## src/rtl/fault_pkg.sv

```systemverilog
// rtl/fault_pkg.sv - shared types and sizing helpers for the stuck-at fault campaign controller
package fault_pkg;

  typedef enum logic [2:0] {IDLE, APPLY, COMPARE, NEXT_FAULT, DONE} state_e;
  typedef enum logic {SA0 = 1'b0, SA1 = 1'b1} pol_e;

  function automatic int det_count_w(input int n_sites);
    return $clog2(2 * n_sites + 1);
  endfunction

  function automatic int site_idx_w(input int n_sites);
    return (n_sites > 1) ? $clog2(n_sites) : 1;
  endfunction

endpackage

```

## src/rtl/fault_mask_inject.sv

```systemverilog
// rtl/fault_mask_inject.sv - registered one-hot stuck-at masks and combinational injection onto fault sites
module fault_mask_inject
  import fault_pkg::*;
#(
  parameter int N_SITES = 10,
  parameter int SW      = site_idx_w(N_SITES)
) (
  input  logic               clk,
  input  logic               rst_n,
  input  logic               en,
  input  logic [SW-1:0]      site,
  input  pol_e               pol,
  input  logic [N_SITES-1:0] site_in,
  output logic [N_SITES-1:0] site_out
);

  logic [N_SITES-1:0] sa0_q, sa0_d;
  logic [N_SITES-1:0] sa1_q, sa1_d;

  always_comb begin
    sa0_d = '0;
    sa1_d = '0;
    for (int i = 0; i < N_SITES; i++) begin
      if (en && site == SW'(i)) begin
        if (pol == SA1) sa1_d[i] = 1'b1;
        else            sa0_d[i] = 1'b1;
      end
    end
  end

  always_ff @(posedge clk or negedge rst_n) begin
    if (!rst_n) begin
      sa0_q <= '0;
      sa1_q <= '0;
    end else begin
      sa0_q <= sa0_d;
      sa1_q <= sa1_d;
    end
  end

  assign site_out = (site_in & ~sa0_q) | sa1_q;

endmodule

```

## src/rtl/fault_campaign_ctrl.sv

```systemverilog
// rtl/fault_campaign_ctrl.sv - self-sequencing stuck-at fault campaign with exhaustive vectors and fault dropping
module fault_campaign_ctrl
  import fault_pkg::*;
#(
  parameter int N_SITES = 10,
  parameter int IN_W    = 4,
  parameter int OUT_W   = 2,
  parameter int SETTLE  = 1
) (
  input  logic                              clk,
  input  logic                              rst_n,
  input  logic                              start,
  input  logic                              abort,
  input  logic [N_SITES-1:0]                site_in,
  output logic [N_SITES-1:0]                site_out,
  output logic [IN_W-1:0]                   tv,
  input  logic [OUT_W-1:0]                  golden_y,
  input  logic [OUT_W-1:0]                  faulty_y,
  output logic                              busy,
  output logic                              done,
  output logic [2*N_SITES-1:0]              detected,
  output logic [det_count_w(N_SITES)-1:0]   det_count
);

  localparam int SW = site_idx_w(N_SITES);
  localparam int CW = det_count_w(N_SITES);
  localparam int TW = (SETTLE > 1) ? $clog2(SETTLE) : 1;

  state_e               state_q, state_d;
  logic [IN_W-1:0]      vec_q, vec_d;
  logic [SW-1:0]        site_q, site_d;
  pol_e                 pol_q, pol_d;
  logic [TW-1:0]        cnt_q, cnt_d;
  logic [2*N_SITES-1:0] det_q, det_d;
  logic [CW-1:0]        dc_q, dc_d;
  logic                 mask_en;

  always_ff @(posedge clk or negedge rst_n) begin
    if (!rst_n) begin
      state_q <= IDLE;
      vec_q   <= '0;
      site_q  <= '0;
      pol_q   <= SA0;
      cnt_q   <= '0;
      det_q   <= '0;
      dc_q    <= '0;
    end else begin
      state_q <= state_d;
      vec_q   <= vec_d;
      site_q  <= site_d;
      pol_q   <= pol_d;
      cnt_q   <= cnt_d;
      det_q   <= det_d;
      dc_q    <= dc_d;
    end
  end

  always_comb begin
    state_d = state_q;
    vec_d   = vec_q;
    site_d  = site_q;
    pol_d   = pol_q;
    cnt_d   = cnt_q;
    det_d   = det_q;
    dc_d    = dc_q;
    // abort outranks everything, including a start in IDLE; results are left intact
    if (abort) begin
      state_d = IDLE;
      vec_d   = '0;
      site_d  = '0;
      pol_d   = SA0;
      cnt_d   = '0;
    end else begin
      case (state_q)
        IDLE: begin
          if (start) begin
            det_d   = '0;
            dc_d    = '0;
            site_d  = '0;
            pol_d   = SA0;
            vec_d   = '0;
            cnt_d   = '0;
            state_d = APPLY;
          end
        end
        APPLY: begin
          if (cnt_q == TW'(SETTLE - 1)) begin
            cnt_d   = '0;
            state_d = COMPARE;
          end else begin
            cnt_d = cnt_q + TW'(1);
          end
        end
        COMPARE: begin
          if (golden_y != faulty_y) begin
            for (int i = 0; i < N_SITES; i++) begin
              if (site_q == SW'(i)) begin
                if (pol_q == SA1) det_d[2*i+1] = 1'b1;
                else              det_d[2*i]   = 1'b1;
              end
            end
            dc_d    = dc_q + CW'(1);
            state_d = NEXT_FAULT;
          end else if (vec_q == '1) begin
            state_d = NEXT_FAULT;
          end else begin
            vec_d   = vec_q + IN_W'(1);
            state_d = APPLY;
          end
        end
        NEXT_FAULT: begin
          vec_d = '0;
          if (pol_q == SA0) begin
            pol_d   = SA1;
            state_d = APPLY;
          end else if (site_q == SW'(N_SITES - 1)) begin
            pol_d   = SA0;
            site_d  = '0;
            state_d = DONE;
          end else begin
            pol_d   = SA0;
            site_d  = site_q + SW'(1);
            state_d = APPLY;
          end
        end
        DONE:    state_d = IDLE;
        default: state_d = IDLE;
      endcase
    end
  end

  // masks are loaded from next-state so they are already valid in the first APPLY cycle
  assign mask_en = (state_d == APPLY) || (state_d == COMPARE);

  fault_mask_inject #(
    .N_SITES (N_SITES)
  ) u_inject (
    .clk      (clk),
    .rst_n    (rst_n),
    .en       (mask_en),
    .site     (site_d),
    .pol      (pol_d),
    .site_in  (site_in),
    .site_out (site_out)
  );

  assign tv        = vec_q;
  assign busy      = (state_q != IDLE);
  assign done      = (state_q == DONE);
  assign detected  = det_q;
  assign det_count = dc_q;

endmodule

```

## config.mk

```make
export PLATFORM = ihp-sg13g2
export DESIGN_NAME = fault_campaign_ctrl
export DESIGN_NICKNAME = d
export VERILOG_FILES = /design/src/rtl/fault_pkg.sv /design/src/rtl/fault_mask_inject.sv /design/src/rtl/fault_campaign_ctrl.sv
export SDC_FILE = /design/constraint.sdc
export NUM_CORES = 1
export LEC_CHECK = 0
export ABC_AREA = 0
export BUFFER_PORTS_ARGS = -buffer_cell sg13g2_buf_2
export CORE_UTILIZATION = 45
export CTS_CLUSTER_SIZE = 8
export DETAILED_ROUTE_END_ITERATION = 6
export MAX_ROUTING_LAYER = Metal4
export PLACE_DENSITY = 0.7
export SYNTH_ARGS = -nofsm -noshare
export SYNTH_HDL_FRONTEND = slang
export SYNTH_SLANG_ARGS = --single-unit
export TNS_END_PERCENT = 1
```

## constraint.sdc

```tcl
create_clock -name clk -period 1.65 [get_ports clk]
set_input_delay 0.165 -clock clk [delete_from_list [all_inputs] [get_ports clk]]
set_output_delay 0.165 -clock clk [all_outputs]
set_load 0.01 [all_outputs]
```

## ihp-sg13g2_excerpts/config.mk

```make
# Excerpt of ihp-sg13g2/config.mk
# A value set with ?= is a default, which the design's own settings replace.
export DONT_USE_CELLS += \
sg13g2_lgcp_1 \
sg13g2_sighold \
sg13g2_slgcp_1 \
sg13g2_dfrbp_2
export MIN_ROUTING_LAYER    ?= Metal2
export MAX_ROUTING_LAYER    ?= Metal5
```

## ihp-sg13g2_excerpts/tech.lef

```lef
# Excerpt of ihp-sg13g2/lef/sg13g2_tech.lef
LAYER Metal1
  TYPE ROUTING ;
  DIRECTION HORIZONTAL ;
  PITCH 0.42 ;
  WIDTH 0.16 ;
END Metal1
LAYER Metal2
  TYPE ROUTING ;
  DIRECTION VERTICAL ;
  PITCH 0.48 ;
  WIDTH 0.20 ;
END Metal2
LAYER Metal3
  TYPE ROUTING ;
  DIRECTION HORIZONTAL ;
  PITCH 0.42 ;
  WIDTH 0.20 ;
END Metal3
LAYER Metal4
  TYPE ROUTING ;
  DIRECTION VERTICAL ;
  PITCH 0.48 ;
  WIDTH 0.20 ;
END Metal4
LAYER Metal5
  TYPE ROUTING ;
  DIRECTION HORIZONTAL ;
  PITCH 0.42 ;
  WIDTH 0.20 ;
END Metal5
# Excerpt of ihp-sg13g2/lef/sg13g2_stdcell.lef
SITE CoreSite
  CLASS CORE ;
  SIZE 0.48 BY 3.78 ;
END CoreSite
```

## ihp-sg13g2_excerpts/setRC.tcl

```tcl
# Excerpt of ihp-sg13g2/setRC.tcl
# kohm/um and pF/um, for estimates until the routed wires are extracted.
set_layer_rc -layer Metal2 -resistance 2.53519E-03 -capacitance 1.69121E-04
set_layer_rc -layer Metal3 -resistance 1.54329E-03 -capacitance 1.82832E-04
set_layer_rc -layer Metal4 -resistance 6.31424E-04 -capacitance 1.66454E-04
set_layer_rc -layer Metal5 -resistance 6.84051E-04 -capacitance 8.57431E-05
set_wire_rc -signal -resistance 2.07259E-03 -capacitance 1.73072E-04
set_wire_rc -clock -resistance 2.48603E-03 -capacitance 1.44812E-04
```

## ihp-sg13g2_excerpts/cells.lib

```liberty
/* Excerpt of the cell library that the flow read, with its values unchanged. Cells: for some kinds
   of gate, the type with the most instances after synthesis. It also covers part of the worst setup
   path after synthesis. Delay tables are given for some arcs of that path. Other cells, attributes
   and tables are omitted. */
/* ihp-sg13g2/lib/sg13g2_stdcell_typ_1p20V_25C.lib */
library (sg13g2_stdcell_typ_1p20V_25C) {
  delay_model : table_lookup;
  capacitive_load_unit (1,pf);
  leakage_power_unit : "1pW";
  time_unit : "1ns";
  voltage_unit : "1V";
  nom_temperature : 25;
  nom_voltage : 1.2;
  operating_conditions (sg13g2_stdcell_typ_1p20V_25C) {
    process : 1;
    temperature : 25;
    voltage : 1.2;
  }
  lu_table_template (TIMING_DELAY_7x7ds1) {
    variable_1 : input_net_transition;
    variable_2 : total_output_net_capacitance;
  }
  cell (sg13g2_dfrbpq_1) {
    area : 48.9888;
    cell_leakage_power : 510.516;
    pin (Q) {
      direction : "output";
      function : "IQ";
      max_capacitance : 0.3;
      timing () {
        related_pin : "CLK";
        timing_sense : non_unate;
        timing_type : rising_edge;
        cell_rise (TIMING_DELAY_7x7ds1) {
          index_1 ("0.0186, 0.0966, 0.174, 0.3294, 0.6408, 1.263, 2.5074");
          index_2 ("0.001, 0.0234, 0.039, 0.0648, 0.108, 0.18, 0.3");
          values ( \
            "0.156312, 0.221556, 0.264872, 0.336742, 0.456284, 0.655461, 0.98727", \
            "0.193883, 0.259702, 0.303134, 0.374646, 0.494267, 0.693571, 1.02603", \
            "0.219552, 0.28525, 0.328671, 0.400172, 0.519756, 0.718981, 1.05283", \
            "0.258003, 0.323679, 0.367198, 0.438686, 0.558207, 0.75734, 1.0894", \
            "0.313349, 0.378983, 0.422406, 0.494019, 0.613563, 0.812697, 1.14462", \
            "0.389671, 0.455303, 0.498808, 0.570266, 0.689911, 0.889149, 1.22102", \
            "0.492522, 0.55849, 0.601935, 0.673454, 0.793027, 0.992345, 1.32417" \
          );
        }
      }
    }
    pin (CLK) {
      direction : "input";
      capacitance : 0.00276968;
    }
    pin (D) {
      direction : "input";
      capacitance : 0.00141962;
    }
    pin (RESET_B) {
      direction : "input";
      capacitance : 0.00508666;
    }
    ff (IQ,IQN) {
      clear : "RESET_B'";
      clocked_on : "CLK";
      next_state : "D";
    }
  }
  cell (sg13g2_inv_1) {
    area : 5.4432;
    cell_leakage_power : 63.0032;
    pin (Y) {
      direction : "output";
      function : "!(A)";
      max_capacitance : 0.3;
    }
    pin (A) {
      direction : "input";
      capacitance : 0.00286745;
    }
  }
  cell (sg13g2_nand2_1) {
    area : 7.2576;
    cell_leakage_power : 81.2456;
    pin (Y) {
      direction : "output";
      function : "!(A*B)";
      max_capacitance : 0.3;
    }
    pin (A) {
      direction : "input";
      capacitance : 0.00288593;
    }
    pin (B) {
      direction : "input";
      capacitance : 0.00297812;
    }
  }
  cell (sg13g2_nor2_1) {
    area : 7.2576;
    cell_leakage_power : 82.9235;
    pin (Y) {
      direction : "output";
      function : "!(A+B)";
      max_capacitance : 0.3;
    }
    pin (A) {
      direction : "input";
      capacitance : 0.00304068;
    }
    pin (B) {
      direction : "input";
      capacitance : 0.00291906;
    }
  }
  cell (sg13g2_nor4_1) {
    area : 10.8864;
    pin (Y) {
      direction : "output";
      function : "!(A+B+C+D)";
      max_capacitance : 0.3;
      timing () {
        related_pin : "A";
        timing_sense : negative_unate;
        timing_type : combinational;
        cell_rise (TIMING_DELAY_7x7ds1) {
          index_1 ("0.0186, 0.0966, 0.174, 0.3294, 0.6408, 1.263, 2.5074");
          index_2 ("0.001, 0.0234, 0.039, 0.0648, 0.108, 0.18, 0.3");
          values ( \
            "0.11587, 0.382602, 0.56597, 0.868755, 1.37557, 2.22015, 3.62772", \
            "0.141161, 0.408673, 0.592505, 0.895954, 1.40331, 2.24826, 3.6561", \
            "0.158012, 0.427982, 0.612178, 0.915749, 1.42368, 2.26837, 3.67606", \
            "0.18102, 0.462158, 0.646941, 0.950795, 1.46273, 2.30383, 3.71338", \
            "0.208862, 0.519243, 0.710474, 1.01744, 1.52613, 2.37165, 3.78028", \
            "0.236476, 0.607658, 0.814623, 1.13724, 1.65633, 2.50466, 3.91235", \
            "0.267911, 0.735866, 0.97832, 1.33281, 1.88841, 2.76148, 4.1777" \
          );
        }
      }
    }
    pin (A) {
      direction : "input";
      capacitance : 0.00298675;
    }
    pin (B) {
      direction : "input";
      capacitance : 0.003003;
    }
    pin (C) {
      direction : "input";
      capacitance : 0.00297233;
    }
    pin (D) {
      direction : "input";
      capacitance : 0.00283259;
    }
  }
}
```

Yosys cells after proc, flatten, opt, wreduce, memory -nomap -nowiden
Cells that the tools add are included.
{"block": "totals", "reg_bits": 58, "inputBits": 18, "out_inout_bits": 41, "wordCells": 186}
{"block": "classes", "add_sub_neg": 4, "n_eq_ne": 43, "mux": 66, "bitwise_logic": 4, "reduce_logical": 41}
{"cell": "6-bit AND reduction", "n": 20}
{"cell": "20-bit 2-to-1 mux", "n": 2}
{"cell": "20-bit case mux with 2 select lines", "n": 1}
{"cell": "4-bit by 3-bit == test with 1-bit output, second input constant", "n": 8}
{"cell": "4-bit 2-to-1 mux", "n": 8}
{"cell": "1-bit 2-to-1 mux", "n": 30}
{"cell": "2-bit inequality test, second input constant", "n": 14}
{"cell": "2-bit 2-to-1 mux", "n": 12}
{"cell": "4-bit == test, second input constant", "n": 5}
{"cell": "4-bit by 2-bit == test with 1-bit output, second input constant", "n": 4}
{"cell": "3-bit 2-to-1 mux", "n": 5}
{"cell": "3-bit case mux with 4 select lines", "n": 1}
{"cell": "4-bit case mux with 3 select lines", "n": 1}
{"cell": "10-bit AND", "n": 1}
{"cell": "1-bit logical AND", "n": 10}
{"cell": "5-bit 2-to-1 mux", "n": 2}
{"cell": "10-bit inverter", "n": 1}
{"cell": "10-bit bitwise OR", "n": 1}
{"cell": "5-bit case mux with 2 select lines", "n": 1}
{"cell": "3-bit by 2-bit == test with 1-bit output, second input constant", "n": 3}
{"cell": "3-bit inequality test, second input constant", "n": 3}
{"cell": "4-bit by 1-bit adder with 4-bit output, second input constant", "n": 2}
{"cell": "4-bit by 1-bit == test with 1-bit output, second input constant", "n": 2}
{"cell": "4-bit logical NOT", "n": 2}
{"cell": "15 further kinds", "n": 19}

Logic depth before layout (Yosys ltp)
{"block": "depth", "depth_word": 9, "mapped_depth": 7, "ltp_nobuf": 5}

By module
Synthesis repeated with hierarchy kept, for this count alone.
{"block": "hier_totals", "cells_unflattened": 287, "area_unflattened_um2": 4944.2}
{"mod": "fault_campaign_ctrl", "instances": 1, "cells_each": 215, "area_each_um2": 3485.4, "seq_area_each_um2": 1812.6}
{"mod": "fault_mask_inject", "instances": 1, "cells_each": 72, "area_each_um2": 1458.8, "seq_area_each_um2": 979.8}

Least setup slack after synthesis
No wires, ideal clock.
{"block": "synth_timing", "kind": "register to register", "start": "register state_q[1]", "end": "register u_inject.sa1_q[0]", "setup_ns": 0.143, "t_arrival_ns": 1.017, "t_required_ns": 1.507, "setup_slack_ns": 0.489, "stages_incl_launch_ff": 6, "cell_sequence": "dfrbpq_1 nor2b_2 a22oi_1 a221oi_1 nor2_2 nor4_1"}
{"block": "synth_between", "word_cells_on_any_way": 19, "classes_between": "5 x eq/ne; 10 x mux; 4 x reduce/logical"}
{"item": "from (decl)", "line_no": "fault_campaign_ctrl.sv:29", "text": "state_e state_q, state_d;"}
{"item": "from (signal assigned)", "line_no": "fault_campaign_ctrl.sv:48", "text": "state_q <= state_d;"}
{"item": "3-bit by 2-bit == test with 1-bit output / 3-bit logical NOT (equally long branches)", "line_no": "fault_campaign_ctrl.sv:74", "text": "case (state_q)"}
{"item": "4-bit case mux with 2 select lines *", "line_no": "fault_campaign_ctrl.sv:74"}
{"item": "4-bit 2-to-1 mux *", "line_no": "fault_campaign_ctrl.sv:67", "text": "if (abort) begin"}
{"item": "named net site_d[2]", "line_no": "fault_campaign_ctrl.sv:31", "text": "logic [SW-1:0] site_q, site_d;"}
{"item": "4-bit logical NOT *", "line_no": "fault_mask_inject.sv:24", "text": "if (en && site == SW'(i)) begin"}
{"item": "1-bit logical AND *", "line_no": "fault_mask_inject.sv:24"}
{"item": "1-bit 2-to-1 mux *", "line_no": "fault_mask_inject.sv:24"}
{"item": "named net u_inject.sa1_d[0]", "line_no": "fault_mask_inject.sv:18", "text": "logic [N_SITES-1:0] sa1_q, sa1_d;"}
{"item": "to (signal assigned)", "line_no": "fault_mask_inject.sv:34", "text": "sa1_q <= '0;"}
{"item": "to (signal assigned)", "line_no": "fault_mask_inject.sv:37", "text": "sa1_q <= sa1_d;"}
{"item": "to (decl)", "line_no": "fault_mask_inject.sv:18"}
The timed path passes the listed nets; every way through them passes the cells marked *.
A chain may end at the register's enable or synchronous reset.

Worst setup path after layout
{"block": "layout_timing", "start": "register state_q[0]", "end": "register u_inject.sa0_q[7]"}
{"block": "layout_between", "word_cells_on_any_way": 19, "classes_between": "6 x eq/ne; 10 x mux; 3 x reduce/logical"}
{"item": "3-bit by 2-bit == test with 1-bit output / 3-bit logical NOT (equally long branches)", "line_no": "fault_campaign_ctrl.sv:74"}
{"item": "4-bit case mux with 2 select lines *", "line_no": "fault_campaign_ctrl.sv:74"}
{"item": "4-bit 2-to-1 mux *", "line_no": "fault_campaign_ctrl.sv:67"}
{"item": "named net site_d[0]", "line_no": "fault_campaign_ctrl.sv:31"}
{"item": "4-bit by 3-bit == test with 1-bit output *", "line_no": "fault_mask_inject.sv:24"}
{"item": "1-bit logical AND *", "line_no": "fault_mask_inject.sv:24"}
{"item": "1-bit 2-to-1 mux *", "line_no": "fault_mask_inject.sv:24"}
{"item": "named net u_inject.sa0_d[7]", "line_no": "fault_mask_inject.sv:17", "text": "logic [N_SITES-1:0] sa0_q, sa0_d;"}
{"item": "to (signal assigned)", "line_no": "fault_mask_inject.sv:33", "text": "sa0_q <= '0;"}
{"item": "to (signal assigned)", "line_no": "fault_mask_inject.sv:36", "text": "sa0_q <= sa0_d;"}
{"item": "to (decl)", "line_no": "fault_mask_inject.sv:17"}
Marked as above.

Use of the excerpt's cells after synthesis
{"cell_type": "dfrbpq_1", "n": 57, "area_um2": 2792.4}
{"cell_type": "nor2_1", "n": 34, "area_um2": 246.8}
{"cell_type": "nand2_1", "n": 24, "area_um2": 174.2}
{"cell_type": "inv_1", "n": 23, "area_um2": 125.2}
{"cell_type": "nor4_1", "n": 14, "area_um2": 152.4}
{"cell_type": "other types (27)", "n": 157, "area_um2": 1636.4}
{"cell_type": "all cells", "n": 309, "area_um2": 5127.3}

Cell delays on the worst setup path before layout
No wires, ideal clock.
{"block": "synth_path_start", "kind": "register to register", "launch_clock_arrival_ns": 0.0000}
{"cell_type": "dfrbpq_1", "arc": "CLK -> Q", "edges": "rise -> rise", "in_slew_ns": 0.0000, "fanout": 4, "output_load_pF": 0.0125, "arc_delay_ns": 0.1808}
{"cell_type": "nor2b_2", "arc": "B_N -> Y", "edges": "rise -> rise", "in_slew_ns": 0.0614, "fanout": 5, "output_load_pF": 0.0151, "arc_delay_ns": 0.1411}
{"cell_type": "a22oi_1", "arc": "A2 -> Y", "edges": "rise -> fall", "in_slew_ns": 0.0841, "fanout": 6, "output_load_pF": 0.0183, "arc_delay_ns": 0.1517}
{"cell_type": "a221oi_1", "arc": "A2 -> Y", "edges": "fall -> rise", "in_slew_ns": 0.1315, "fanout": 5, "output_load_pF": 0.0170, "arc_delay_ns": 0.3024}
{"cell_type": "nor2_2", "arc": "B -> Y", "edges": "rise -> fall", "in_slew_ns": 0.2791, "fanout": 5, "output_load_pF": 0.0135, "arc_delay_ns": 0.1024}
{"cell_type": "nor4_1", "arc": "A -> Y", "edges": "fall -> rise", "in_slew_ns": 0.0753, "fanout": 1, "output_load_pF": 0.0014, "arc_delay_ns": 0.1391}
{"block": "synth_path_end", "t_arrival_ns": 1.0175, "t_required_ns": 1.5069, "setup_slack_ns": 0.4894}

==> run_results.csv <==
group,metric,value,unit
status,status,"complete, but fails checks",
status,violations,"fanout limit",
sta,fin_crit,1550,ps
drt,drtIter0Drc,122,
worst_setup_path,critPathMaxStageDelay,350,ps
floorplan,die_area,0.0201,mm2
synthesis,seq_area_frac_synth,54.5,%
drt,via_count,2484,
sta,rsz0062_at_grt,"yes",
worst_setup_path,crit_path_top_delay_cell,"a221oi_1",
cts,numClockSinks,57,
floorplan,taps,0,
sta,drv_fanout,1,
global_route,grt_pass1_wl,15900,um
worst_setup_path,cp_data_required_time,1820,ps
synthesis,synth.distinct_cells,32,
global_route,first_global_vias,2619,
drt,wl_metal2,5090,um
synthesis,ys_ff_latch,57,
pwr,cellLeakagePower,324,nW
cts,cts.reportedPaths.clkPinSlew,30,ps
cells_and_area,layout-area-overhead-vs-synth,20.7,%
cts,cts_hold_buf,0,
synthesis,syn-instance-count,309,
global_route,grt.overflow.total,0,
pwr,swShare,16.8,%
drt,metal3_length,4480,um
pwr,power,3.34,mW
cells_and_area,fillers,594,
worst_setup_path,criticalPathCategory,"reg2reg",
worst_setup_path,r2r_cells,6,
drt,vias_per_cell,6.10,
placed_design,io_buffer_count,58,
floorplan,die_y,142,um
sta,slew_headroom,83.9,%
cts,clock_path_buffers,2,
cts,cts_tree,"built",
drt,highest_layer,"Metal4",
pwr,power_frac_comb,7.0,%
sta,drv_slew,0,
synthesis,syn_area_per_cell,16.6,um2
worst_setup_path,cp-start-kind,"flip-flop",
cts,cts_max_level,4,
floorplan,rows,27,
pwr,p_int,2.78,mW
cells_and_area,layout.nets,420,
cts,clock-root-buffer,"buf_4",
job,maxCapViolCount,0,
synthesis,yosysWarnings,1,
sta,final-hold-violation-count,0,
worst_setup_path,critPathMostFrequentCell,"nand2b_1",
worst_setup_path,end_kind,"flip-flop",
cts,cts_inserted_buffers,17,
worst_setup_path,crit_path_cell_trace,"buf_2 > nand2b_1 > o21ai_1 > a221oi_1 > nand2b_1 > nor4_1",
floorplan,start_util,47.4,%
placed_design,dp_cells,383,
cells_and_area,antenna_cells,0,
global_route,grt_max_degree,17,
drt,ant_nets,0,
drt,metal4_length,301,um
sta,worst_slew_pin_slew,405,ps
worst_hold_path,hp-class,"in2async",
synthesis,syn_nets,327,
global_route,grt_usage,9.87,%
cells_and_area,seq_area,0.00279,mm2
synthesis,synth_area,0.00513,mm2
pwr,power_switching,0.562,mW
sta,setup_violations,0,
drt,drc_errors,0,
global_route,grt_antenna_before_repair,0,
cells_and_area,multi_input_area,0.00211,mm2
cells_and_area,drive_gt1_share,21.1,%
drt,first_pass_iters,4,
sta,max_freq,644,MHz
sta,fin_crit_sh,94.1,%
cells_and_area,final_util,57.2,%
drt,wirelength,9870,um
drt,routedWlPerCell,24.2,um
pwr,p_clk_share,34.0,%
floorplan,ios,59,
pwr,pwr-share-seq,59.0,%
worst_setup_path,crit_arrival,1720,ps
floorplan,coreArea,0.0108,mm2
floorplan,fp.dieW,142,um
placed_design,finalWeightedCongestion,0.618,
cells_and_area,final_cells,407,
pwr,power.density,540,mW/mm2
cts,postCtsSetupRepairBufs,0,
worst_setup_path,cp_max_fo,8,
sta,finClkSkew,3.01,ps
cts,clock_latency,330,ps
placed_design,place_hpwl,7760,um
pwr,ir_drop,5140,uV
[power by group through the flow]
stage          sequential, mW  combinational [mW]  clock [mW]
2_1_floorplan            1.99               0.117           0
3_3_place_gp             1.99               0.233           0
3_5_place_dp             1.99               0.236           0
4_1_cts                  1.97               0.237        1.16
5_1_grt                  1.98               0.263        1.22
6_report                 1.97               0.235        1.14
[cells in the mapped netlist (all sizes together)]
library cell | count | area [um2]
xor2 | 4 | 58.1
nand3 | 13 | 118
nor2 | 35 | 258
o21ai | 22 | 200
mux2 | 1 | 18.1
inv | 23 | 125
a221oi | 4 | 58.1
nand3b | 1 | 12.7
and4 | 1 | 14.5
dfrbpq | 57 | 2790
nand2 | 24 | 174
a22oi | 5 | 54.2
nor3 | 15 | 136
nor4 | 15 | 174
a21o | 16 | 203
nand2b | 13 | 123
xnor2 | 5 | 72.6
buf | 12 | 118
and2 | 6 | 56.2
or2 | 3 | 27.2
and3 | 2 | 25.4
nor2b | 10 | 98.0
a21oi | 16 | 145
nand4 | 6 | 65.3
[layout by cell type (no fill, tap or decap), types with 3 or more instances in the layout]
cell type,count
buf_8,16
xnor2_1,5
and2_1,5
a221oi_1,4
or2_1,3
nand4_1,6
xor2_1,4
buf_1,25
nand2_1,24
nand2b_1,12
nor2b_1,8
nor4_1,13
dfrbpq_1,57
o21ai_1,22
a21o_1,16
a21oi_1,16
buf_2,61
nand3_1,13
a22oi_1,5
inv_1,30
nor2_1,33
nor3_1,15
[per-layer routing]
layer   GRT usage, %  vias up
Metal4        0.0926        0
Metal2          17.3     1127
Metal1             -     1296
Metal5             -        -
Metal3          11.7       61
[final timing paths]
check                                              end                startpoint  slack, ps
max reg2reg                u_inject.sa0_q[7]$_DFF_PN0_      state_q[0]$_DFF_PN0_        100
min in group clk                     tv[1]$_DFFE_PN0P_                     abort         80
max                        u_inject.sa0_q[7]$_DFF_PN0_      state_q[0]$_DFF_PN0_        100
min                            detected[1]$_DFFE_PN0P_                     rst_n         70
max in group asynchronous  u_inject.sa0_q[4]$_DFF_PN0_                     rst_n       1090
min reg2reg                   detected[13]$_DFFE_PN0P_  detected[13]$_DFFE_PN0P_        280
[state kept, by name, summed over array words and instances, names as in the netlist]
name / count
det_count: 5
detected: 20
pol_q: 1
site_q: 4
state_q: 3
tv: 4
u_inject.sa0_q: 10
u_inject.sa1_q: 10
[cells by family (layout without fill, tap and decap cells)]
| kind of cell | count (synthesis) | in the layout | share of synthesized area, % |
|---|---|---|---|
| AO/OA/AOI/OAI | 63 | 63 | 12.9 |
| buffers and inverters | 35 | 133 | 4.74 |
| multiplexers | 1 | 1 | 0.354 |
| flip-flops | 57 | 57 | 54.5 |
| XOR/XNOR | 9 | 9 | 2.55 |
| AND/OR/NAND/NOR | 144 | 144 | 25.0 |
[through the flow]
stage | setup WS, ps | hold slack, ps | TNS [ps] | instance area, um2
after floorplan | 489 | 262 | 0 | 5130
after global placement | 209 | 275 | 0 | 5740
after detailed placement | 185 | 276 | 0 | 5740
after CTS | 149 | 57.1 | 0 | 6170
after global routing | -17.2 | 49.8 | -17.2 | 6190
final | 97.2 | 69.7 | 0 | 6190
[timing repair]
action / CTS / global route
endpoints found under the hold margin: 0 / 0
endpoints found under the setup margin: 0 / 14
resized for setup: 0 / 2
[final cells by class]
type / instances / share of cell area, %
flip-flops and latches: 57 / 45.1
inverters: 23 / 2.02
clock inverters: 7 / 0.616
repair buffers: 86 / 11.9
clock buffers: 17 / 6.33
multi-input cells: 217 / 34.0
[worst max-delay path: cells and delay by family, from the launching register on]
kind,cells,cell delay [ps]
compound gates,2,430
buf+inv,1,150
flops,1,240
simple gates,3,570
Power figures use the tool's default switching activity.
